File: src/rtl/board_arb_pkg.sv
// Shared definitions for the board RAM arbiter: default RAM geometry,
// the arbiter FSM state type and a one-hot decode helper.
package board_arb_pkg;

    localparam int BOARD_ADDR_W = 5;
    localparam int BOARD_DATA_W = 10;

    typedef enum logic {
        IDLE = 1'b0,
        BUSY = 1'b1
    } arb_state_t;

    // One-hot decode of a requester index (up to 8 requesters).
    function automatic logic [7:0] onehot(input logic [2:0] idx);
        logic [7:0] v;
        v      = 8'd0;
        v[idx] = 1'b1;
        return v;
    endfunction

endpackage

File: src/rtl/board_ram_arbiter_rr_picker.sv
// Combinational find-first-set over the request vector, starting at a
// pointer and wrapping around. With fixed_prio set the search always
// starts at bit 0, giving plain lowest-index priority.
module rr_picker #(
    parameter int N_REQ = 3,
    parameter int IDX_W = $clog2(N_REQ)
) (
    input  logic [N_REQ-1:0] req,
    input  logic [IDX_W-1:0] start,
    input  logic             fixed_prio,
    output logic [IDX_W-1:0] idx,
    output logic             valid
);

    // Scan offsets from farthest to nearest so the nearest set bit wins.
    always_comb begin
        int               base;
        int               cand;
        logic [IDX_W-1:0] cand_idx;
        base     = fixed_prio ? 0 : int'(start);
        cand     = 0;
        cand_idx = '0;
        idx      = '0;
        valid    = 1'b0;
        for (int i = N_REQ - 1; i >= 0; i--) begin
            cand = base + i;
            if (cand >= N_REQ) begin
                cand = cand - N_REQ;
            end
            cand_idx = IDX_W'(cand);
            if (req[cand_idx]) begin
                idx   = cand_idx;
                valid = 1'b1;
            end
        end
    end

endmodule

File: src/rtl/board_ram_arbiter.sv
// Board RAM arbiter: shares the single port of the game-board RAM between
// N_REQ requesters using round-robin selection with a bounded burst.
// Build option: define BOARD_ARB_FIXED_PRIO_EN to make the idle pick use
// lowest-index priority instead of round-robin (same ports and timing).
module board_ram_arbiter
    import board_arb_pkg::*;
#(
    parameter int N_REQ     = 3,
    parameter int ADDR_W    = BOARD_ADDR_W,
    parameter int DATA_W    = BOARD_DATA_W,
    parameter int MAX_BURST = 4
) (
    input  logic                      clk_i,
    input  logic                      rst_n,
    input  logic [N_REQ-1:0]          req_i,
    input  logic [N_REQ-1:0]          we_i,
    input  logic [N_REQ*ADDR_W-1:0]   addr_i,
    input  logic [N_REQ*DATA_W-1:0]   wdata_i,
    output logic [N_REQ-1:0]          gnt_o,
    output logic [N_REQ-1:0]          rvalid_o,
    output logic [DATA_W-1:0]         rdata_o,
    output logic                      ram_we_o,
    output logic [ADDR_W-1:0]         ram_addr_o,
    output logic [DATA_W-1:0]         ram_wdata_o,
    input  logic [DATA_W-1:0]         ram_rdata_i
);

    localparam int IDX_W   = $clog2(N_REQ);
    localparam int BURST_W = (MAX_BURST > 1) ? $clog2(MAX_BURST) : 1;
    localparam logic [IDX_W-1:0]   LAST_IDX  = IDX_W'(N_REQ - 1);
    localparam logic [BURST_W-1:0] BURST_TOP = BURST_W'(MAX_BURST - 1);

`ifdef BOARD_ARB_FIXED_PRIO_EN
    localparam logic FIXED_PRIO = 1'b1;
`else
    localparam logic FIXED_PRIO = 1'b0;
`endif

    arb_state_t         state_reg,  state_next;
    logic [IDX_W-1:0]   owner_reg,  owner_next;
    logic [IDX_W-1:0]   last_reg,   last_next;
    logic [BURST_W-1:0] burst_reg,  burst_next;
    logic [N_REQ-1:0]   rvalid_reg, rvalid_next;

    logic [ADDR_W-1:0]  addr_arr  [N_REQ];
    logic [DATA_W-1:0]  wdata_arr [N_REQ];
    logic [7:0]         owner_oh8;
    logic [N_REQ-1:0]   owner_oh;
    logic [IDX_W-1:0]   start_ptr;
    logic [IDX_W-1:0]   pick_idx;
    logic               pick_valid;
    logic               access;
    logic               others_waiting;

    // Unpack the per-requester address and write-data slices.
    for (genvar gi = 0; gi < N_REQ; gi++) begin : g_slice
        assign addr_arr[gi]  = addr_i[gi*ADDR_W +: ADDR_W];
        assign wdata_arr[gi] = wdata_i[gi*DATA_W +: DATA_W];
    end

    assign owner_oh8      = onehot(3'(owner_reg));
    assign owner_oh       = owner_oh8[N_REQ-1:0];
    assign start_ptr      = (last_reg == LAST_IDX) ? '0 : last_reg + 1'b1;
    assign access         = (state_reg == BUSY) && req_i[owner_reg];
    assign others_waiting = |(req_i & ~owner_oh);

    rr_picker #(
        .N_REQ (N_REQ),
        .IDX_W (IDX_W)
    ) u_picker (
        .req        (req_i),
        .start      (start_ptr),
        .fixed_prio (FIXED_PRIO),
        .idx        (pick_idx),
        .valid      (pick_valid)
    );

    // Next-state logic: pick an owner in IDLE, count and release bursts in BUSY.
    always_comb begin
        state_next  = state_reg;
        owner_next  = owner_reg;
        last_next   = last_reg;
        burst_next  = burst_reg;
        rvalid_next = '0;
        case (state_reg)
            IDLE: begin
                if (pick_valid) begin
                    owner_next = pick_idx;
                    burst_next = '0;
                    state_next = BUSY;
                end
            end
            BUSY: begin
                if (!req_i[owner_reg]) begin
                    last_next  = owner_reg;
                    state_next = IDLE;
                end else begin
                    if (!we_i[owner_reg]) begin
                        rvalid_next = owner_oh;
                    end
                    if (burst_reg == BURST_TOP) begin
                        // Saturate while alone; hand over once someone waits.
                        if (others_waiting) begin
                            last_next  = owner_reg;
                            state_next = IDLE;
                        end
                    end else begin
                        burst_next = burst_reg + 1'b1;
                    end
                end
            end
            default: state_next = IDLE;
        endcase
    end

    // State registers; reset also drops any read still in flight.
    always_ff @(posedge clk_i) begin
        if (!rst_n) begin
            state_reg  <= IDLE;
            owner_reg  <= '0;
            last_reg   <= LAST_IDX;
            burst_reg  <= '0;
            rvalid_reg <= '0;
        end else begin
            state_reg  <= state_next;
            owner_reg  <= owner_next;
            last_reg   <= last_next;
            burst_reg  <= burst_next;
            rvalid_reg <= rvalid_next;
        end
    end

    assign gnt_o       = (state_reg == BUSY) ? owner_oh : '0;
    assign ram_we_o    = access && we_i[owner_reg];
    assign ram_addr_o  = access ? addr_arr[owner_reg]  : '0;
    assign ram_wdata_o = access ? wdata_arr[owner_reg] : '0;
    assign rvalid_o    = rvalid_reg;
    assign rdata_o     = (|rvalid_reg) ? ram_rdata_i : '0;

endmodule

File: config.mk
export PLATFORM = ihp-sg13g2
export DESIGN_NAME = board_ram_arbiter
export DESIGN_NICKNAME = d
export VERILOG_FILES = /design/src/rtl/board_arb_pkg.sv /design/src/rtl/board_ram_arbiter_rr_picker.sv /design/src/rtl/board_ram_arbiter.sv
export SDC_FILE = /design/constraint.sdc
export NUM_CORES = 1
export LEC_CHECK = 0
export BUFFER_PORTS_ARGS = -buffer_cell sg13g2_buf_2
export CELL_PAD_IN_SITES_DETAIL_PLACEMENT = 1
export CELL_PAD_IN_SITES_GLOBAL_PLACEMENT = 1
export CORE_MARGIN = 25
export CORE_UTILIZATION = 26
export CTS_CLUSTER_SIZE = 8
export DETAILED_ROUTE_END_ITERATION = 8
export GPL_ROUTABILITY_DRIVEN = 0
export PLACE_DENSITY = 0.73
export SYNTH_ARGS = -nofsm -noshare
export SYNTH_HDL_FRONTEND = slang
export SYNTH_SLANG_ARGS = --single-unit
File: constraint.sdc
create_clock -name clk_i -period 1 [get_ports clk_i]
set_input_delay 0.15 -clock clk_i [delete_from_list [all_inputs] [get_ports clk_i]]
set_output_delay 0.15 -clock clk_i [all_outputs]
set_load 0.05 [all_outputs]
# Word level (Yosys, flattened, before mapping)
# Cells that the tools add are included.
# totals
input_bits,63
out_inout_bits,32
wordCells,88
regBits,10
# op_classes
n_addsub,7
eq_ne,7
bitwise_logic,6
magnitude_cmp,10
n_mux,44
reduce_logical,9
# ops
cell,n
$mux W10,4
$mux W2,13
$bmux W10 S2,1
$mux W5,3
$mux W1,13
$lt A2 B3 Y1 const B,4
$bmux W1 S2,5
$bmux W5 S2,1
$ge A3 B2 Y1 const B,2
$ne A2 B2 Y1 const B,3
$reduce_and A3 Y1,2
$reduce_or A3 Y1,2
$add A2 B1 Y2 const B,2
$eq A2 B2 Y1 const B,2
$lt A2 B4 Y1 const B,1
$ne A2 B1 Y1 const B,2
$pmux W2 S2,1
$reduce_or A4 Y1,1
$sub A2 B1 Y2 const B,2
$add A2 B1 Y3 const B,1
$add A2 B2 Y3 const B,1
$and A3 B3 Y3,1
$ge A3 B3 Y1 const B,1
$logic_and A1 B1 Y1,3
10 further kinds,12

# Logic depth before layout (Yosys ltp)
# Gate-level depths: netlist of the first run.
# depth
word_depth,12
mapped_depth,6
ltp_nobuf,5

# Modules after synthesis
# A second synthesis of the first run with hierarchy kept.
# hier_totals
cells_unflattened,139
hier_area_um2,1946.2
# modules_own_cells
module,n_inst,seq_area_each_um2,cells_each,area_per_inst_um2
board_ram_arbiter,1,489.9,126,1828.3
rr_picker,1,0.0,13,117.9

# Worst setup path after synthesis of the first run
# No wires, ideal clock.
# synth_path
path_kind,reg-to-output
startpoint,reg owner_reg[0]
endpoint,out gnt_o[1]
path_stages_with_launch,5
arrival_time_ns,1.030
required_time_ns,0.850
setup_slack_ns,-0.180
n_path_buf,2
cell_sequence,dfrbpq_1 -> buf_8 -> buf_1 -> inv_1 -> nor3_1
# synth_via
elab_chain_cells,5
elab_cells_between_ends,6
classes_between,order compare (2); mux (3); reduce/logical (1)
# synth_rtl
element,line,text
from (decl),board_ram_arbiter.sv:40,"logic [IDX_W-1:0] owner_reg, owner_next;"
from (signal assigned),board_ram_arbiter.sv:126,owner_reg <= owner_next;
$lt A2 B4 Y1 (not written as such) / $ge A2 B1 Y1 (equally long branches),board_arb_pkg.sv:17,v[idx] = 1'b1;
$logic_and A1 B1 Y1 (not written as such),board_arb_pkg.sv:17,
$mux W1 (not written as such),board_arb_pkg.sv:17,
$demux W1 S2 *,board_arb_pkg.sv:17,
$mux W3 *,board_ram_arbiter.sv:133,assign gnt_o = (state_reg == BUSY) ? owner_oh : '0;
to (decl),board_ram_arbiter.sv:19,"output logic [N_REQ-1:0] gnt_o,"
# Mark *: on every way between the ends. The rest lies on a longest branch, timed or not.

# Worst setup path after layout of the first run
# layout_path
startpoint,reg owner_reg[0]
endpoint,out ram_wdata_o[2]
# layout_via
elab_chain_cells,5
elab_cells_between_ends,8
classes_between,mux (6); bitwise (1); reduce/logical (1)
# layout_rtl
element,line,text
$not A2 Y3 (not written as such),board_ram_arbiter.sv:136,assign ram_wdata_o = access ? wdata_arr[owner_reg] : '0;
$bmux W10 S2,board_ram_arbiter.sv:136,
$mux W10 (not written as such) (2 in series),board_ram_arbiter.sv:136,
$mux W10 *,board_ram_arbiter.sv:136,
to (decl),board_ram_arbiter.sv:24,"output logic [DATA_W-1:0] ram_wdata_o,"
# Mark *: on every way between the ends. The rest lies on a longest branch, timed or not. The select of a mux whose other input is x is not followed.

==> flow_metrics.tcl, run 1 <==
set metrics [dict create \
    coreArea_um2 6985 \
    hp-start "we_i[0]" \
    setup.worst_path.start "owner_reg[0]" \
    period_needed_ns 1.193 \
    multi_input_area_um2 1285 \
    nWellTaps 0 \
    num_rows 22 \
    track_usage_pct 5.582 \
    antenna_found_initial 0 \
    die-width_um 134.7 \
    final_util_pct 49.74 \
    regArea_um2 491.7 \
    hold_viol_final 0 \
    syn_inst 135 \
    syn_to_final_growth_pct 86.10 \
    avgSynthCellArea_um2 13.83 \
    power.leakage_nw 218.2 \
    peakVddDrop_uv 2629 \
    max_freq_ghz 0.8385 \
    synthesis.area_um2 1867 \
    drive_above_1_share_pct 53.14 \
    dp_hpwl_mm 6.717 \
    cts_buffers 3 \
    largest_register_ffs 3 \
    grt_pass1_vias 1425 \
    drv_fanout 0 \
    worstPathMaxFanout 5 \
    max-clock-path-buffers 2 \
    clock_sinks 10 \
    overflow 0 \
    ff2ff_setup_slack_ns -0.10 \
    p_per_area_nw_per_um2 410.1 \
    cts_tree "built" \
    rsz0062_at_grt "true" \
    finalSetupViolations 25 \
    violations "setup timing" \
    setup.worst_path.class "register to primary output" \
    maxCapViolations 0 \
    r2r-start "owner_reg[0]" \
    num-fill-cells 540 \
    drt_iter0_markers 48 \
    worst_ep_arrival_time_ns 1.04 \
    whs_ns 0.1087 \
    ys_types 28 \
    hold_end "rvalid_o[0]" \
    grt_pass1_wl_mm 10.76 \
    synth-seq-cells 10 \
    worst_skew_pair.late_latency_ns 0.17 \
    vias 1340 \
    cp-end-kind "primary output" \
    grt_max_degree 9 \
    yosysWarnings 1 \
    viasPerCell 4.945 \
    ff2ff_path_depth 8 \
    slew_headroom_pct 93.05 \
    htreeDepth 1 \
    dr.pass1.iters 4 \
    slew_violations 0 \
    wirelength_mm 7.782 \
    post-route-period-util_pct 119.3 \
    status "finished, violations left" \
    layout.nets 336 \
    drtAntennaViolNets 0 \
    die_area_um2 18150 \
    required_ns 0.85 \
    die_h_um 134.7 \
    drc 0 \
    start_kind "register" \
    root_buffer "buf_4" \
    min_path_cells 2 \
    path_clk_slew_ns 0.04 \
    fin_skew_ns 0.002351 \
    wl_per_cell_um 28.72 \
    worst_r2r_endpoint "last_reg[0]" \
    io_pins 95 \
    hold_class "input port to register" \
    start_util_pct 26.73 \
    seq_area_frac_synth_pct 26.25 \
    io_buffer_count 94 \
    worst_pin_slew_ns 0.1744 \
    fin_ws_ns -0.1926 \
    diodes 0 \
]
==> worst max path at each step <==
stage | slack [ns] | to
floorplan | -0.11 | ram_addr_o[0]
global placement | -0.05 | ram_wdata_o[9]
detailed placement | -0.09 | ram_wdata_o[9]
CTS | -0.20 | ram_wdata_o[9]
global route | -0.26 | ram_wdata_o[3]
finish | -0.19 | ram_wdata_o[2]
==> what timing repair did <==
action,CTS,global route
gates resized for setup,51,9
endpoints found under the setup margin,23,35
cloned,0,0
pin swaps,10,5
setup buffers,6,7
hold buffers,0,0
==> report_power, final <==
part / internal [mW] / total [mW] / switching, mW
registers: 0.560 / 0.571 / 0.0116
clock network: 0.110 / 0.198 / 0.0882
logic: 0.344 / 0.655 / 0.311
==> cell type report <==
type | instances | share of cell area (%)
clock buffers | 3 | 1.253
flip-flops and latches | 10 | 14.15
repair buffers | 132 | 44.23
inverters | 7 | 1.305
tie cells | 10 | 2.089
multi-input cells | 109 | 36.97
==> synth_stat cells (all sizes together) <==
cell | number | area [um^2]
nor2 | 20 | 185.1
dfrbpq | 10 | 489.9
a21o | 1 | 12.70
nor2b | 12 | 108.9
o21ai | 8 | 72.58
nand3 | 5 | 45.36
mux2 | 19 | 346.6
nor4 | 2 | 21.77
or2 | 2 | 18.14
nand3b | 1 | 12.70
inv | 7 | 43.55
and2 | 2 | 18.14
nand2b | 2 | 18.14
a21oi | 6 | 54.43
buf | 8 | 116.1
nor3 | 6 | 61.69
a22oi | 16 | 173.6
nand2 | 6 | 47.17
or3 | 1 | 12.70
tiehi | 1 | 7.258
==> metrics by stage <==
stage | setup slack [ns] | std cells | TNS (ns) | cell area [um^2] | total power [mW]
floorplan | -0.1115 | 144 | -1.257 | 1947 | 0.9099
global placement | -0.04608 | 258 | -0.4484 | 2987 | 1.114
detailed placement | -0.08762 | 258 | -0.9863 | 2987 | 1.122
CTS | -0.2048 | 266 | -3.462 | 3382 | 1.414
global route | -0.2596 | 271 | -5.126 | 3475 | 1.495
finish | -0.1926 | 271 | -3.447 | 3475 | 1.425
==> metal layers <==
layer	wire, um	track usage [%]
Metal5	0	0
Metal4	35	0
Metal3	3256	8.399
Metal2	4490	14.67
==> worst max-delay path: stages (launching register included) <==
cell      delay (ns)
dfrbpq_2        0.21
buf_4           0.12
buf_4           0.11
mux2_1          0.17
a22oi_1         0.11
nor2_2          0.07
buf_8           0.09
==> logic make-up (layout without fill, tap and decap cells) <==
family / Yosys count / count (layout) / share of synthesized area, %
other cells: 1 / 10 / 0.3889
buf+inv: 15 / 142 / 8.555
simple gates: 59 / 59 / 29.46
mux: 19 / 19 / 18.57
flops: 10 / 10 / 26.25
compound gates: 31 / 31 / 16.79
==> cell usage in the layout (no fill, tap or decap), types with 3 or more instances in the layout <==
| cell | count |
|---|---|
| nor2_2 | 19 |
| buf_8 | 25 |
| buf_4 | 6 |
| o21ai_1 | 8 |
| mux2_1 | 18 |
| dfrbpq_1 | 9 |
| nor3_2 | 3 |
| a21oi_1 | 5 |
| inv_1 | 5 |
| nor2b_1 | 11 |
| buf_2 | 82 |
| nand3_1 | 5 |
| a22oi_1 | 16 |
| nor3_1 | 3 |
| nand2_1 | 5 |
| buf_1 | 22 |
| tiehi | 10 |
(Power assumes the default switching activity.)
==> inputs of run 2 (changes only) <==
==> constraint.sdc (replaced) <==
create_clock -name clk_i -period 1 [get_ports clk_i]
set_input_delay 0.15 -clock clk_i [delete_from_list [all_inputs] [get_ports clk_i]]
set_output_delay 0.15 -clock clk_i [all_outputs]
set_load 0.01 [all_outputs]
==> run 2 against run 1 <==
Compared with the run above: the run still ends with setup timing unresolved; highest routed layer unchanged; first-iteration DRC count did not move; sequential power barely moved; clock skew fell by 0.0022 ns; register-to-register slack barely moved.
==> flow_metrics.tcl, run 2 (synthesis results as in run 1) <==
set metrics [dict create \
    critical_path_depth 7 \
    cp_slowest_cell "dfrbpq_2" \
    ff2ff_path_depth 7 \
    drtAntennaViolNets 0 \
    finalSetupTns_ns -2.467 \
    critPathMaxStageDelay_ns 0.20 \
    cp_common_cell "buf_8" \
    die_h_um 134.7 \
    drc 0 \
    diodes 0 \
    post-route-period-util_pct 113.2 \
    peakVddDrop_uv 3613 \
    root_buffer "buf_4" \
    layout_common_cells "buf_2, mux2_1, nor2_2" \
    layout.nets 324 \
    cp_cell_sequence "buf_8, nor2b_1, mux2_2, nand2_2, buf_8, nor2_2, buf_2" \
    p_comb_share_pct 39.3 \
    fin_skew_ns 0.0001792 \
    grt_pass1_vias 1404 \
    crit_family "buffers and inverters" \
    nWellTaps 0 \
    final_common_cell "buf_2" \
    power_mw 1.260 \
    num_rows 22 \
    wl_per_cell_um 28.71 \
    setup.worst_path.class "register to primary output" \
    maxCapViolations 0 \
    track_usage_pct 5.385 \
    p_sw_mw 0.3064 \
    start_kind "register" \
    required_ns 0.85 \
    path_clk_slew_ns 0.04 \
    max_freq_ghz 0.8835 \
    wirelength_mm 7.435 \
    p_per_area_nw_per_um2 405.9 \
    rsz0062_at_grt "true" \
    slew_headroom_pct 93.72 \
    clock_sinks 10 \
    num-fill-cells 548 \
    status "finished, violations left" \
    grt_pass1_wl_mm 10.45 \
    postCtsHoldBufs 0 \
    worst_pin_slew_ns 0.1574 \
    worst_skew_pair.late_latency_ns 0.16 \
    hold_viol_final 0 \
    syn_to_final_growth_pct 66.28 \
    p_int_mw 0.9536 \
    worst_ep_arrival_time_ns 0.98 \
    min_path_cells 2 \
    cts_tree "built" \
    fin_ws_ns -0.1319 \
    power_frac_seq_pct 45.3 \
    io_buffer_count 94 \
    start_util_pct 26.73 \
    dr.pass1.iters 4 \
    drive_above_1_share_pct 53.67 \
    final_util_pct 44.44 \
    overflow 0 \
    dp_hpwl_mm 6.541 \
    coreArea_um2 6985 \
    finalSetupViolations 25 \
    cp-end-kind "primary output" \
    hold_class "input port to register" \
    violations "setup timing" \
    dp_cells 248 \
    largest_register_ffs 3 \
    critPathBufInv 3 \
    antenna_found_initial 0 \
    worstPathMaxFanout 8 \
    p_sw_share_pct 24.31 \
    grt_max_degree 9 \
    vias 1333 \
    power.leakage_nw 236.2 \
    viasPerCell 5.147 \
    period_needed_ns 1.132 \
    p_clk_share_pct 15.4 \
    die-width_um 134.7 \
    drv_fanout 0 \
    max-clock-path-buffers 2 \
    slew_violations 0 \
    htreeDepth 1 \
    drt_iter0_markers 48 \
    io_pins 95 \
    cts_buffers 3 \
    die_area_um2 18150 \
    final_cells 259 \
]
==> run 2: final cells by class <==
| type | instances | area (um^2) | area share (%) |
|---|---|---|---|
| sequential | 10 | 493.5 | 15.90 |
| inverter | 7 | 45.36 | 1.461 |
| clock buffer | 3 | 43.55 | 1.403 |
| multi-input combinational | 109 | 1243 | 40.04 |
| tie | 10 | 72.58 | 2.338 |
| timing repair buffer | 120 | 1207 | 38.87 |
==> run 2: power groups by stage <==
stage | clock, mW | combinational (mW) | sequential [mW]
finish | 0.194 | 0.495 | 0.571
global route | 0.221 | 0.538 | 0.573
CTS | 0.205 | 0.470 | 0.570
detailed placement | 0 | 0.428 | 0.576
global placement | 0 | 0.423 | 0.575
floorplan | 0 | 0.254 | 0.570
==> run 2: worst paths after layout <==
kind                            slack (ns)            to          from
worst min-delay path                  0.10   rvalid_o[1]       we_i[1]
worst min register to register        0.31  burst_reg[1]  burst_reg[1]
worst max register to register       -0.10   last_reg[0]  owner_reg[0]
worst max-delay path                 -0.13      ram_we_o  owner_reg[0]
==> run 2: repair_timing <==
action	CTS	global route
setup endpoints to repair	20	32
pin swaps	17	25
resized for setup	19	8
setup buffers	5	4
==> run 2: per-layer routing <==
layer	routed length [um]	global-route usage (%)
Metal2	3903	13.35
Metal3	3417	8.716
Metal4	114	0
Metal5	0	0
==> run 2: stage by stage <==
step	cell area, um^2	hold WS (ns)	worst slack, ns
final	3104	0.1050	-0.1319
after detailed placement	2852	0.2835	-0.04066
after CTS	3035	0.1036	-0.1397
after global placement	2852	0.2848	-0.03108
after global routing	3104	0.09920	-0.2014
after floorplan	1932	0.2087	0.04781
==> inputs of run 3 (changes only) <==
--- a/config.mk
+++ b/config.mk
@@ -8,7 +8,7 @@
 export BUFFER_PORTS_ARGS = -buffer_cell sg13g2_buf_2
 export CELL_PAD_IN_SITES_DETAIL_PLACEMENT = 1
 export CELL_PAD_IN_SITES_GLOBAL_PLACEMENT = 1
-export CORE_MARGIN = 25
+export CORE_MARGIN = 24
 export CORE_UTILIZATION = 26
 export CTS_CLUSTER_SIZE = 8
 export DETAILED_ROUTE_END_ITERATION = 8
==> run 3 against run 2 <==
Compared with the run above: the flow still finishes with violations (setup timing); total power is 1.8% higher; routed wire length up 3.1%; via count is 1.5% higher; design area grew 2.8%; utilization rose by 3.2 points; sequential power hardly changed; clock skew is 0.0061 ns higher; clock power increased by 5%.
==> flow_metrics.tcl, run 3 (synthesis results as in run 1) <==
set metrics [dict create \
    hold_viol_final 0 \
    critPathBufInv 2 \
    slew_violations 0 \
    die-width_um 132.7 \
    worst_ep_arrival_time_ns 1.03 \
    htreeDepth 1 \
    period_needed_ns 1.176 \
    r2r-start "owner_reg[0]" \
    fin_area_um2 3192 \
    use_metal2_pct 14.02 \
    grt_pass1_vias 1404 \
    post-place-ws_ns -0.06702 \
    start_kind "register" \
    wl_per_cell_um 28.83 \
    required_ns 0.85 \
    hold_class "input port to register" \
    drtAntennaViolNets 0 \
    status "finished, violations left" \
    path_clk_slew_ns 0.04 \
    metal3_usage_pct 8.679 \
    dpl_cell_area_um2 2901 \
    power_mw 1.283 \
    regArea_um2 493.5 \
    gr-max-usage-layer "Metal2" \
    fin_ws_ns -0.1755 \
    vias 1353 \
    fin_skew_ns 0.006294 \
    critical_path_depth 6 \
    cp_slowest_cell "dfrbpq_2" \
    diodes 0 \
    num_rows 21 \
    finalSetupViolations 24 \
    peakVddDrop_uv 3420 \
    cp-end-kind "primary output" \
    max-clock-path-buffers 2 \
    num-fill-cells 530 \
    post-route-period-util_pct 117.6 \
    drv_fanout 0 \
    largest_register_ffs 3 \
    die_area_um2 17620 \
    grt_pass1_wl_mm 10.71 \
    final_common_cell "buf_2" \
    io_pins 95 \
    multi_input_area_um2 1295 \
    antenna_found_initial 0 \
    layout_common_cells "buf_2, nor2_2, mux2_1, buf_1, a22oi_1" \
    drc 0 \
    worst_r2r_endpoint "last_reg[0]" \
    worst_skew_pair.late_latency_ns 0.17 \
    coreArea_um2 6706 \
    ff2ff_setup_slack_ns -0.17 \
    root_buffer "buf_4" \
    cts_buffers 3 \
    violations "setup timing" \
    setup.worst_path.class "register to primary output" \
    grt_max_degree 9 \
    syn_to_final_growth_pct 70.94 \
    layout.nets 331 \
    dr.pass1.iters 4 \
    io_buffer_count 94 \
    worst_pin_slew_ns 0.1774 \
    maxCapViolations 0 \
    p_per_area_nw_per_um2 402.1 \
    postCtsHoldBufs 0 \
    track_usage_pct 5.524 \
    use_metal4_pct 0 \
    drt_iter0_markers 74 \
    power.leakage_nw 212.5 \
    wirelength_mm 7.669 \
    critPathMaxStageDelay_ns 0.20 \
    clock_sinks 10 \
    start_util_pct 27.84 \
    slew_headroom_pct 92.93 \
    cts_tree "built" \
    crit_family "multiplexers" \
    worstPathMaxFanout 8 \
    viasPerCell 5.086 \
    overflow 0 \
    whs_ns 0.1086 \
    setup.worst_path.start "owner_reg[0]" \
    dp_hpwl_mm 6.515 \
    die_h_um 132.7 \
    max_freq_ghz 0.8507 \
    drive_above_1_share_pct 55.26 \
    rsz0062_at_grt "true" \
    critPathCapture "ram_wdata_o[7]" \
    nWellTaps 0 \
    cp_cell_sequence "mux2_1, mux2_2, nand2_2, buf_8, nor2_2, buf_2" \
    ff2ff_path_depth 8 \
]
-- run 3: changes by cell type in the layout (fill, tap and decap cells not counted), sizes merged --
cell / before / now
buf: 123 / 130
-- run 3: timing repair --
action | in CTS | in global routing
setup buffers | 6 | 7
cloned | 0 | 0
pin swaps | 9 | 15
endpoints found under the setup margin | 24 | 27
gates resized for setup | 12 | 23
-- run 3: metrics by stage --
step / util, % / setup TNS (ns) / std cells
6_report: 47.59 / -3.287 / 266
5_1_grt: 47.59 / -4.893 / 266
4_1_cts: 45.32 / -2.947 / 262
3_5_place_dp: 43.26 / -0.8489 / 253
3_3_place_gp: 43.26 / -0.2879 / 253
2_1_floorplan: - / 0 / 144
-- run 3: layout make-up --
| cell class | instances | share of cell area, % |
|---|---|---|
| Timing Repair Buffer | 127 | 38.77 |
| Sequential cell | 10 | 15.46 |
| Tie cell | 10 | 2.274 |
| Inverter | 7 | 1.535 |
| Clock buffer | 3 | 1.364 |
| Multi-Input combinational cell | 109 | 40.59 |
-- run 3: how the worst min path moves through the flow --
| stage | from | to | slack, ns | cells after the start |
|---|---|---|---|---|
| final | we_i[0] | rvalid_o[0] | 0.11 | 2 |
| after floorplan | we_i[2] | rvalid_o[2] | 0.21 | 1 |
| after detailed placement | we_i[0] | rvalid_o[0] | 0.28 | 2 |
| after global routing | we_i[0] | rvalid_o[0] | 0.10 | 2 |
| after CTS | we_i[0] | rvalid_o[0] | 0.11 | 2 |
| after global placement | we_i[0] | rvalid_o[0] | 0.29 | 2 |
-- run 3: per-layer routing --
metal,wire (um),up-vias
Metal1,-,739
Metal2,4372,610
Metal3,3285,4
Metal4,10,0
Metal5,0,-
-- run 3: where the power goes --
part	switching (mW)	total [mW]	internal, mW
clock network	0.0925	0.203	0.110
logic	0.220	0.508	0.288
registers	0.0125	0.573	0.560
-- run 3: worst register-to-register path, delay by kind of cell (launching register included) --
kind	cells	stage delay (ns)
buf+inv	3	0.23
mux	1	0.15
flops	1	0.21
compound gates	4	0.46
